$ cat config.mk
export PLATFORM = asap7
export DESIGN_NAME = shift_arb_ctrl
export DESIGN_NICKNAME = d
export VERILOG_FILES = /design/src/rtl/shift_arb_ctrl.sv
export SDC_FILE = /design/constraint.sdc
export NUM_CORES = 1
export LEC_CHECK = 0
export ABC_CLOCK_PERIOD_IN_PS = 260
export CORE_MARGIN = 3
export CORE_UTILIZATION = 46
export CORNER = TC
export CTS_BUF_LIST = BUFx8_ASAP7_75t_R
export CTS_CLUSTER_SIZE = 24
export DETAILED_ROUTE_END_ITERATION = 7
export DONT_BUFFER_PORTS = 1
export GPL_TIMING_DRIVEN = 0
export SLEW_MARGIN = 20
export SYNTH_ARGS = -nofsm -noshare
export SYNTH_HDL_FRONTEND = slang
export SYNTH_SLANG_ARGS = --single-unit
$ cat constraint.sdc
# times in ps, capacitances in fF
create_clock -name i_clk -period 260 [get_ports i_clk]
set_input_delay 65 -clock i_clk [delete_from_list [all_inputs] [get_ports i_clk]]
set_output_delay 65 -clock i_clk [all_outputs]
set_load 5 [all_outputs]
$ cat src/rtl/shift_arb_ctrl.sv
// shift_arb_ctrl: two-requester round-robin arbiter that captures the winner's
// parallel word and streams it bit-serially (o_sen qualifies o_sdata) into a
// shared serial-in shift register, closing each frame with an o_done pulse.
// Optional build macro SHIFT_ARB_CTRL_PARITY_EN appends one even-parity bit
// as an extra o_sen cycle after the last data bit.
module shift_arb_ctrl #(
  parameter int DATA_W    = 8,
  parameter bit MSB_FIRST = 1'b1
) (
  input  logic              i_clk,
  input  logic              i_rst,
  input  logic [1:0]        i_req,
  input  logic [DATA_W-1:0] i_data0,
  input  logic [DATA_W-1:0] i_data1,
  output logic [1:0]        o_ack,
  output logic              o_gnt_id,
  output logic              o_busy,
  output logic              o_sen,
  output logic              o_sdata,
  output logic              o_done
);

  localparam int CW = $clog2(DATA_W + 1);
`ifdef SHIFT_ARB_CTRL_PARITY_EN
  // Counter runs one past the data bits; the extra count is the parity slot.
  localparam logic [CW-1:0] LAST = CW'(DATA_W);
`else
  localparam logic [CW-1:0] LAST = CW'(DATA_W - 1);
`endif

  typedef enum logic [1:0] {IDLE, SHIFT, DONE} state_t;

  state_t            state_q, state_d;
  logic [DATA_W-1:0] frame_q, frame_d;
  logic [CW-1:0]     cnt_q, cnt_d;
  logic              ptr_q, ptr_d;
  logic              gnt_q, gnt_d;
  logic [1:0]        ack_q, ack_d;
  logic              win;
`ifdef SHIFT_ARB_CTRL_PARITY_EN
  logic              par_q, par_d;
`endif

  // On a tie the requester not granted last wins; a lone request always wins.
  assign win = (i_req == 2'b11) ? ~ptr_q : i_req[1];

  // Next-state and capture logic; requests are only sampled in IDLE.
  always_comb begin
    state_d = state_q;
    frame_d = frame_q;
    cnt_d   = cnt_q;
    ptr_d   = ptr_q;
    gnt_d   = gnt_q;
    ack_d   = 2'b00;
`ifdef SHIFT_ARB_CTRL_PARITY_EN
    par_d   = par_q;
`endif
    unique case (state_q)
      IDLE: begin
        if (|i_req) begin
          ptr_d   = win;
          gnt_d   = win;
          ack_d   = win ? 2'b10 : 2'b01;
          frame_d = win ? i_data1 : i_data0;
`ifdef SHIFT_ARB_CTRL_PARITY_EN
          par_d   = win ? ^i_data1 : ^i_data0;
`endif
          cnt_d   = '0;
          state_d = SHIFT;
        end
      end
      SHIFT: begin
        cnt_d = cnt_q + CW'(1);
        // The frame register shifts so the outgoing bit is always at one end.
        if (MSB_FIRST) frame_d = frame_q << 1;
        else           frame_d = frame_q >> 1;
        if (cnt_q == LAST) state_d = DONE;
      end
      DONE:    state_d = IDLE;
      default: state_d = IDLE;
    endcase
  end

  // State register; pointer resets to 1 so requester 0 wins the first tie.
  always_ff @(posedge i_clk or posedge i_rst) begin
    if (i_rst) begin
      state_q <= IDLE;
      frame_q <= '0;
      cnt_q   <= '0;
      ptr_q   <= 1'b1;
      gnt_q   <= 1'b0;
      ack_q   <= 2'b00;
`ifdef SHIFT_ARB_CTRL_PARITY_EN
      par_q   <= 1'b0;
`endif
    end else begin
      state_q <= state_d;
      frame_q <= frame_d;
      cnt_q   <= cnt_d;
      ptr_q   <= ptr_d;
      gnt_q   <= gnt_d;
      ack_q   <= ack_d;
`ifdef SHIFT_ARB_CTRL_PARITY_EN
      par_q   <= par_d;
`endif
    end
  end

  // Serial bit: head of the frame register, parity in the extra slot, 0 when idle.
  always_comb begin
    o_sdata = 1'b0;
    if (state_q == SHIFT) begin
`ifdef SHIFT_ARB_CTRL_PARITY_EN
      if (cnt_q == LAST) o_sdata = par_q;
      else
`endif
      o_sdata = MSB_FIRST ? frame_q[DATA_W-1] : frame_q[0];
    end
  end

  assign o_ack    = ack_q;
  assign o_gnt_id = gnt_q;
  assign o_busy   = (state_q != IDLE);
  assign o_sen    = (state_q == SHIFT);
  assign o_done   = (state_q == DONE);

endmodule
==> impl_metrics.yaml, run 1 <==
routing:
  m2_length_um: 124
  wl_m4_um: 41
  dr.first_iter.drc_count: 14
  wl_um: 340
  wl_m3_um: 133
  vias: 1009
  drtAntennaViolNets: 0
  drtPass1Iterations: 2
  routedWlPerCell_um: 2.11
  vias_per_cell: 6.27
  drc: 0
clock_network:
  htreeDepth: 1
  clk_path_buf_depth: 2
  clock_latency_ps: 44
  cts_tree: "done"
  numCtsBuffers: 3
  cts.reportedPaths.clkPinSlew_ps: 15
  cts_sinks: 18
  postCtsHoldBufs: 0
  cts_root_buf: "BUFx8"
worst_setup_path:
  required_ps: 195
  crit_path_end_kind: "output port"
  crit_fanout: 8
  worstPathArrival_ps: 187
  critPathKind: "flop to output port"
  rr_worst_depth: 6
  start_kind: "flop"
cells_and_area:
  fillers: 183
  fin_util_pct: 59.3
  nNetsFinal: 143
  layout-drive-gt1-share_pct: 34.7
  syn_to_final_growth_pct: 20.2
  num_antenna_cells: 0
run_status:
  status: "finished, final reports clean"
grt:
  grt_pass1_wl_um: 516
  grt_overflow: 0
  track_usage_pct: 3.00
  grt_pass1_vias: 921
  grt_max_degree: 19
sta:
  min_period_ps: 251
  tightest_slew_ps: 157
  hold_violations: 0
  relSlewSlack_pct: 50.8
  fmax_mhz: 3980
  skew_ps: 1.97
  finalSetupTns_ps: 0
  setup_violations: 0
  rsz0062_at_grt: "false"
  drv_slew: 0
  fin_crit_sh_pct: 96.7
  layout_setup_ws_ps: 8.50
power_and_ir_drop:
  max-vdd-ir-drop_uv: 10100
  p_leak_uw: 0.0126
  powerDensity_nw_per_um2: 25100
floorplanning:
  fp.dieArea_sq_um: 138
  io_pins: 27
  core_area_sq_um: 30.9
  die_x_um: 11.8
  die-height_um: 11.8
  row_count: 20
  start_util_pct: 49.3
yosys:
  yosys-top-cells-area: "DFFASRHQNx1, AOI221x1, OA211x2, AOI21x1, AND3x1"
  synth_top_area_share_pct: 44.7
  yosys_warnings: 1
  synth.distinct_cells: 26
  synth.avg_cell_area_sq_um: 0.162
  synthesis.area_sq_um: 15.3
  ys_ff_latch: 18
  yosys.area.top_type: "DFFASRHQNx1"
  synth-seq-area-share_pct: 44.7
  syn_inst: 94
placed_design:
  buffer_ports.inserted: 0
  dp_hpwl_um: 259
  place.gp.congestion: 0.463
  dp_slack_ps: 23.2
worst_hold_path:
  min_path_type: "input port to flop"
  hold-path-cell-count: 2
flow_run:
  max-cap-violations: 0
## cell usage after synthesis
cell         instances
BUFx6f               2
AOI221x1             7
AND3x1               7
NOR2x1               4
OA21x2               3
NAND2x2              2
DFFASRHQNx1         18
INVx2                2
OA211x2              9
AOI21x1              7
AO22x2               1
BUFx4f               1
OR2x2                1
BUFx3                1
AND2x2               2
TIEHIx1              1
AND3x4               1
BUFx12f              1
NAND2x1              1
AO21x2               2
AO21x1               4
OR3x1                1
INVx5                2
INVx1                8
OAI21x1              5
OR2x6                1
## critical path: stages, from the launching register on
cell and delay, ps:
DFFASRHQNx1 74, INVx5 18, NAND2x2 25, NOR2x2 24
## state kept, by name (all words and copies together), names as in the netlist
register	flops
state_q	2
o_gnt_id	1
o_ack	2
cnt_q	4
ptr_q	1
frame_q	8
## power by group
group,total [uW],switching (uW),leakage (uW),internal [uW]
Clock,64.1,24.8,0.000716,39.3
Combinational,235,126,0.00877,109
Sequential,161,30.6,0.00308,131
Total,460,181,0.0126,279
## cell type report
class                           instances  area (sq um)  share of cell area [%]
Multi-Input combinational cell         58          7.01                    38.3
Sequential cell                        18          6.82                    37.2
Tap cell                               40          1.17                    6.36
Tie cell                               18         0.787                    4.30
Buffer                                  5         0.729                    3.98
Inverter                               12         0.671                    3.66
Timing Repair Buffer                    7         0.612                    3.34
Clock buffer                            3         0.525                    2.86
## routing by layer
metal  part of all wire, %  vias up  GRT usage [%]
M1                       -      371              -
M2                      36      557           6.36
M3                      39       56           4.56
M4                      12       23           1.94
M5                      12        2           2.18
M6                       0        0              0
M7                       0        -              0
## stage by stage
| step | hold slack, ps | cell area (sq um) | cells | power, uW |
|---|---|---|---|---|
| after floorplan | 54.8 | 16.0 | 111 | 357 |
| after global placement | 56.6 | 17.2 | 151 | 377 |
| after detailed placement | 57.1 | 17.2 | 151 | 378 |
| after CTS | 29.8 | 18.0 | 157 | 456 |
| after global routing | 30.4 | 18.3 | 161 | 480 |
| final | 29.8 | 18.3 | 161 | 460 |
## timing repair
item,4_1_cts,5_1_grt
pin swaps,1,1
setup endpoints to repair,2,1
gates cloned,0,0
setup buffers,3,4
gates resized for setup,1,1
## cells in the final DEF, fill, tap and decap left out, types with 4 or more instances in the layout
cell,count
TIEHIx1,18
OA211x2,9
AOI221x1,7
OAI21x1,5
BUFx3,8
AO21x1,4
AOI21x1,7
DFFASRHQNx1,18
INVx1,8
AND3x1,7
## path summary, 6_finish.rpt
path	startpoint	end	slack [ps]
max	state_q[0]$_DFFE_PP0P_	o_sdata	9
min	i_data0[4]	frame_q[4]$_DFFE_PP0P_	30
max reg2reg	state_q[1]$_DFFE_PP0P_	frame_q[3]$_DFFE_PP0P_	31
min reg2reg	o_gnt_id$_DFFE_PP0P_	o_gnt_id$_DFFE_PP0P_	56
max in group asynchronous	i_rst	ptr_q$_DFFE_PP1P_	152
min in group asynchronous	i_rst	frame_q[4]$_DFFE_PP0P_	40
## logic make-up (layout without fill, tap and decap cells)
group	after synthesis	in the layout	synth area share, %
and+or+nand+nor	20	20	13.6
DFF	18	18	44.7
other	1	18	0.287
buffers and inverters	17	27	9.37
AOI/OAI and AO/OA	38	38	32.0
Power figures use the tool's default switching activity.
==> run 2, diff against run 1 <==
Settings changed: CORE_ASPECT_RATIO set to 0.6, PLACE_DENSITY set to 0.69, SLEW_MARGIN 20 to not set.
==> run 2 against run 1 <==
- register-to-register slack got worse by 2 ps
- setup slack got worse by 1.8 ps
- maximum frequency decreased by 0.70%
- critical endpoint unchanged
==> impl_metrics.yaml, run 2 (synthesis results as in run 1) <==
floorplanning:
  start_util_pct: 50.9
  core_area_sq_um: 30.0
  die_x_um: 13.4
  row_count: 15
  io_pins: 27
  fp.dieArea_sq_um: 141
  die-height_um: 10.5
worst_setup_path:
  worstPathArrival_ps: 188
  r2r_end: "cnt_q[1]$_DFFE_PP0P_"
  r2r-start: "state_q[0]$_DFFE_PP0P_"
  start_kind: "flop"
  regToRegSetupSlack_ps: 29
  required_ps: 195
  critPathKind: "flop to output port"
  worstSetupEndpoint: "o_sdata"
  crit_fanout: 10
  rr_worst_depth: 7
  cp-startpoint: "state_q[1]$_DFFE_PP0P_"
  crit_path_end_kind: "output port"
grt:
  use_m4_pct: 3.37
  track_usage_pct: 2.99
  grt_overflow: 0
  use_m2_pct: 5.60
  grt_busiest_layer: "M2"
  grt_pass1_wl_um: 517
  m3_usage_pct: 4.48
  grt_max_degree: 19
  grt_pass1_vias: 1004
routing:
  wl_um: 343
  routedWlPerCell_um: 2.29
  dr.first_iter.drc_count: 51
  drtAntennaViolNets: 0
  vias: 1034
  drtPass1Iterations: 4
  vias_per_cell: 6.89
  drc: 0
cells_and_area:
  largest-register: "frame_q"
  syn_to_final_growth_pct: 18.4
  nNetsFinal: 141
  ff_latch_area_sq_um: 6.82
  layout-drive-gt1-share_pct: 34.2
  fin_util_pct: 60.3
  largest_reg_flops: 8
  num_antenna_cells: 0
  multiInputGateArea_sq_um: 7.01
  final_cell_count_no_fill: 150
  layout_common_cells: "DFFASRHQNx1, TIEHIx1, OA211x2"
  top_regs: "frame_q x8, cnt_q x4"
  fillers: 162
power_and_ir_drop:
  combPwrFrac_pct: 49.4
  p_seq_share_pct: 34.0
  p_leak_uw: 0.0125
  power.switching_uw: 186
  clkPwrFrac_pct: 16.6
  switching_share_pct: 38.9
  p_total_uw: 477
  intPower_uw: 291
  powerDensity_nw_per_um2: 26400
  max-vdd-ir-drop_uv: 6130
sta:
  tightest_slew_ps: 161
  skew_ps: 1.79
  relSlewSlack_pct: 49.7
  finalSetupTns_ps: 0
  fin_crit_sh_pct: 97.4
  drv_slew: 0
  setup_violations: 0
  hold_violations: 0
  fmax_mhz: 3950
  fin_hold_ws_ps: 29.7
  min_period_ps: 253
  rsz0062_at_grt: "false"
clock_network:
  numCtsBuffers: 3
  cts_tree: "done"
  cts.reportedPaths.clkPinSlew_ps: 15
  clk_path_buf_depth: 2
  postCtsHoldBufs: 0
  cts_root_buf: "BUFx8"
  clock_latency_ps: 45
  cts_sinks: 18
  htreeDepth: 1
flow_run:
  max-cap-violations: 0
worst_hold_path:
  min_path_type: "input port to flop"
  hold-path-cell-count: 2
placed_design:
  place.gp.congestion: 0.498
  dp_cells: 141
  dp_hpwl_um: 269
  buffer_ports.inserted: 0
run_status:
  status: "finished, final reports clean"
==> run 2: changes by cell type in the layout (fill, tap and decap cells not counted), sizes merged <==
cell,change
BUF,-1
==> run 2: power by group through the flow <==
stage               Clock, uW  Combinational, uW  Sequential (uW)
finish                   79.0                235              162
global route             82.0                248              165
CTS                      79.6                230              162
detailed placement          0                215              164
global placement            0                213              163
floorplan                   0                197              160
==> run 2: worst min-delay path by stage <==
stage | slack [ps] | end | from
after floorplan | 55 | o_gnt_id$_DFFE_PP0P_ | o_gnt_id$_DFFE_PP0P_
after global placement | 56 | o_gnt_id$_DFFE_PP0P_ | o_gnt_id$_DFFE_PP0P_
after detailed placement | 57 | o_gnt_id$_DFFE_PP0P_ | o_gnt_id$_DFFE_PP0P_
after CTS | 30 | frame_q[6]$_DFFE_PP0P_ | i_data0[6]
after global routing | 30 | frame_q[1]$_DFFE_PP0P_ | i_data0[1]
final | 30 | frame_q[1]$_DFFE_PP0P_ | i_data0[1]
==> run 2: critical path, stage by stage, from the launching register on <==
cell,delay [ps]
DFFASRHQNx1,67
BUFx12f,27
NAND2x2,23
NOR2x2,23
==> run 2: through the flow <==
step	instance area (sq um)	setup slack, ps
finish	18.1	6.73
global route	18.1	2.07
CTS	17.9	5.36
detailed placement	16.9	25.3
global placement	16.9	25.8
floorplan	16.0	36.9
==> run 2: layout make-up <==
| class | instances | share of cell area, % |
|---|---|---|
| Buffer | 5 | 4.20 |
| Inverter | 12 | 3.71 |
| Tap cell | 30 | 4.84 |
| Clock buffer | 4 | 3.87 |
| Multi-Input combinational cell | 58 | 38.8 |
| Tie cell | 18 | 4.36 |
| Timing Repair Buffer | 5 | 2.42 |
| Sequential cell | 18 | 37.8 |
==> run 2: metal layers <==
metal / wire [um] / vias up / share of wire, %
M7: 0 / - / 0
M6: 0 / 0 / 0
M4: 70 / 21 / 20
M3: 130 / 86 / 38
M1: - / 368 / -
M5: 31 / 0 / 9.0
M2: 110 / 559 / 32
==> run 2: repair_timing <==
action	CTS	global route
setup buffers	3	2
endpoints found under the setup margin	2	1
pin swaps	1	1
hold endpoints to repair	0	0
resized for setup	1	0
cloned	0	0
==> run 3, diff against run 2 <==
Settings changed: ABC_AREA set to 1, HOLD_SLACK_MARGIN set to 15.0.
==> run 3 against run 2 <==
- core utilization is 2.7 points lower
- setup slack worse by 14 ps
- the flow now finishes with violations (negative setup slack)
- wire length rose by 12%
- critical path depth is 2 higher
- sequential share of layout area down 6.3 points
- clock skew up 0.094 ps
- global-route usage rose by 0.056 points
- first-iteration DRC count down 47%
- total power rose by 11%
- critical path type unchanged
- largest cell class unchanged
==> impl_metrics.yaml, run 3 <==
cells_and_area:
  fillers: 195
  fin_area_sq_um: 21.7
  layout_common_cells: "OAI21x1, INVx1, DFFASRHQNx1, TIEHIx1, NAND2x2"
  nNetsFinal: 181
  fin_util_pct: 57.5
  syn_to_final_growth_pct: 15.4
  largest_reg_flops: 8
  layout-drive-gt1-share_pct: 30.6
  layout_commonest_cell: "OAI21x1"
  top_regs: "frame_q x8, cnt_q x4"
  num_antenna_cells: 0
  largest-register: "frame_q"
  final_cell_count_no_fill: 194
grt:
  grt_busiest_layer: "M2"
  grt_pass1_wl_um: 615
  grt_pass1_vias: 1167
  use_m2_pct: 6.59
  track_usage_pct: 3.04
  grt_overflow: 0
  use_m4_pct: 1.95
  m3_usage_pct: 5.36
  grt_max_degree: 19
clock_network:
  clock_latency_ps: 44
  numCtsBuffers: 3
  postCtsHoldBufs: 0
  cts_root_buf: "BUFx8"
  cts_sinks: 18
  clk_path_buf_depth: 2
  cts.reportedPaths.clkPinSlew_ps: 15
  htreeDepth: 1
  cts_tree: "done"
yosys:
  synthFlopType: "DFFASRHQNx1"
  synth_commonest_cells: "INVx1, OAI21x1, DFFASRHQNx1"
  yosysMostFrequentCell: "INVx1"
  synth.distinct_cells: 23
  yosys.area.top_type: "DFFASRHQNx1"
  yosys_warnings: 1
  yosys-top-cells-area: "DFFASRHQNx1, OAI21x1, NAND2x2, NAND3x1, INVx1"
  ys_ff_latch: 18
  synth.avg_cell_area_sq_um: 0.140
  syn_inst: 134
  synth-seq-area-share_pct: 36.3
  synthesis.area_sq_um: 18.8
  synth_top_area_share_pct: 36.3
  synth-async-reset-ratio_pct: 100
worst_setup_path:
  crit_path_frequent_cell: "NOR2x2"
  crit_path_end_kind: "output port"
  critPathKind: "flop to output port"
  start_kind: "flop"
  path_cells: "BUFx3, INVx3, NOR2x2, INVx5, NOR2x2"
  required_ps: 195
  worstPathArrival_ps: 202
  crit_fanout: 5
  cpPeakStageDelay_ps: 62
  worst_path_max_delay_cell: "DFFASRHQNx1"
  path_buf_inv: 3
  cp.depth: 5
  rr_worst_depth: 9
  path_delay_family: "flip-flops"
routing:
  wl_m4_um: 35
  wl_um: 384
  vias: 1191
  vias_per_cell: 6.14
  drc: 0
  wl_m3_um: 170
  m2_length_um: 155
  drtAntennaViolNets: 0
  routedWlPerCell_um: 1.98
  dr.first_iter.drc_count: 27
  drtPass1Iterations: 4
sta:
  setup_violations: 1
  hold_violations: 0
  finalSetupTns_ps: -7.34
  fmax_mhz: 3740
  rsz0062_at_grt: "true"
  min_period_ps: 267
  relSlewSlack_pct: 49.2
  tightest_slew_ps: 163
  fin_crit_sh_pct: 103
  layout_setup_ws_ps: -7.34
  skew_ps: 1.89
  drv_slew: 0
placed_design:
  place.gp.congestion: 0.516
  dp_cells: 185
  dp_hpwl_um: 303
  buffer_ports.inserted: 0
  placed_area_sq_um: 20.5
floorplanning:
  row_count: 17
  die-height_um: 11.0
  fp.dieArea_sq_um: 156
  io_pins: 27
  core_area_sq_um: 37.7
  die_x_um: 14.3
  start_util_pct: 49.9
power_and_ir_drop:
  max-vdd-ir-drop_uv: 6340
  powerDensity_nw_per_um2: 24300
  p_leak_uw: 0.0156
worst_hold_path:
  min_path_type: "input port to flop"
  hold-path-cell-count: 2
run_status:
  violations: "negative setup slack"
  status: "finished, violations left"
flow_run:
  max-cap-violations: 0
## run 3: worst paths after layout
path	slack, ps	to	start
max	-7	o_sdata	state_q[1]$_DFFE_PP0P_
min reg2reg	61	ptr_q$_DFFE_PP1P_	ptr_q$_DFFE_PP1P_
max reg2reg	6	frame_q[4]$_DFFE_PP0P_	state_q[1]$_DFFE_PP0P_
min	24	frame_q[0]$_DFFE_PP0P_	i_data1[0]
max in group asynchronous	149	ptr_q$_DFFE_PP1P_	i_rst
min in group asynchronous	39	frame_q[7]$_DFFE_PP0P_	i_rst
## run 3: worst reg2reg max path: cells and delay by family, from the launching register on
kind                   cells  stage delay, ps
DFF                        1              60
and+or+nand+nor            2              41
AOI/OAI and AO/OA          2              25
buffers and inverters      5             110
## run 3: logic make-up (layout without fill, tap and decap cells)
logic type	count (synthesis)	count (layout)	synth area share, %
xor gates and xnor gates	1	1	0.853
and+or+nand+nor	46	46	29.4
other	1	18	0.233
buffers and inverters	33	42	13.0
AOI/OAI and AO/OA	35	35	20.2
DFF	18	18	36.3
## run 3: per-layer routing
metal | up-vias | share of wire (%)
M3 | 62 | 44
M2 | 669 | 40
M6 | 0 | 0
M1 | 447 | -
M7 | - | 0
M4 | 13 | 9.1
M5 | 0 | 5.7
## run 3: where the power goes
part	total (uW)	internal, uW	switching, uW	leakage (uW)
logic	300	114	186	0.0117
clock network	79.5	52.1	27.5	0.000955
registers	148	122	26.0	0.00296
## run 3: what timing repair did
item | in CTS | in global routing
endpoints found under the setup margin | 3 | 3
resized for setup | 11 | 4
pin swaps | 2 | 1
setup buffers | 5 | 2
## run 3: metrics by stage
step                      total power [uW]  worst slack, ps  hold slack, ps
after floorplan                        417             16.5            57.8
after global placement                 437             5.46            59.6
after detailed placement               442             4.25            61.0
after CTS                              531            -5.66            24.1
after global routing                   548            -13.2            24.3
final                                  528            -7.34            24.5
## run 3: area by class of cell
class | instances | area (sq um) | share of cell area (%)
Buffer | 3 | 0.671 | 3.09
Inverter | 28 | 1.47 | 6.79
Tap cell | 34 | 0.991 | 4.57
Multi-Input combinational cell | 82 | 9.59 | 44.3
Timing Repair Buffer | 7 | 0.642 | 2.96
Tie cell | 18 | 0.787 | 3.63
Clock buffer | 4 | 0.700 | 3.23
Sequential cell | 18 | 6.82 | 31.5
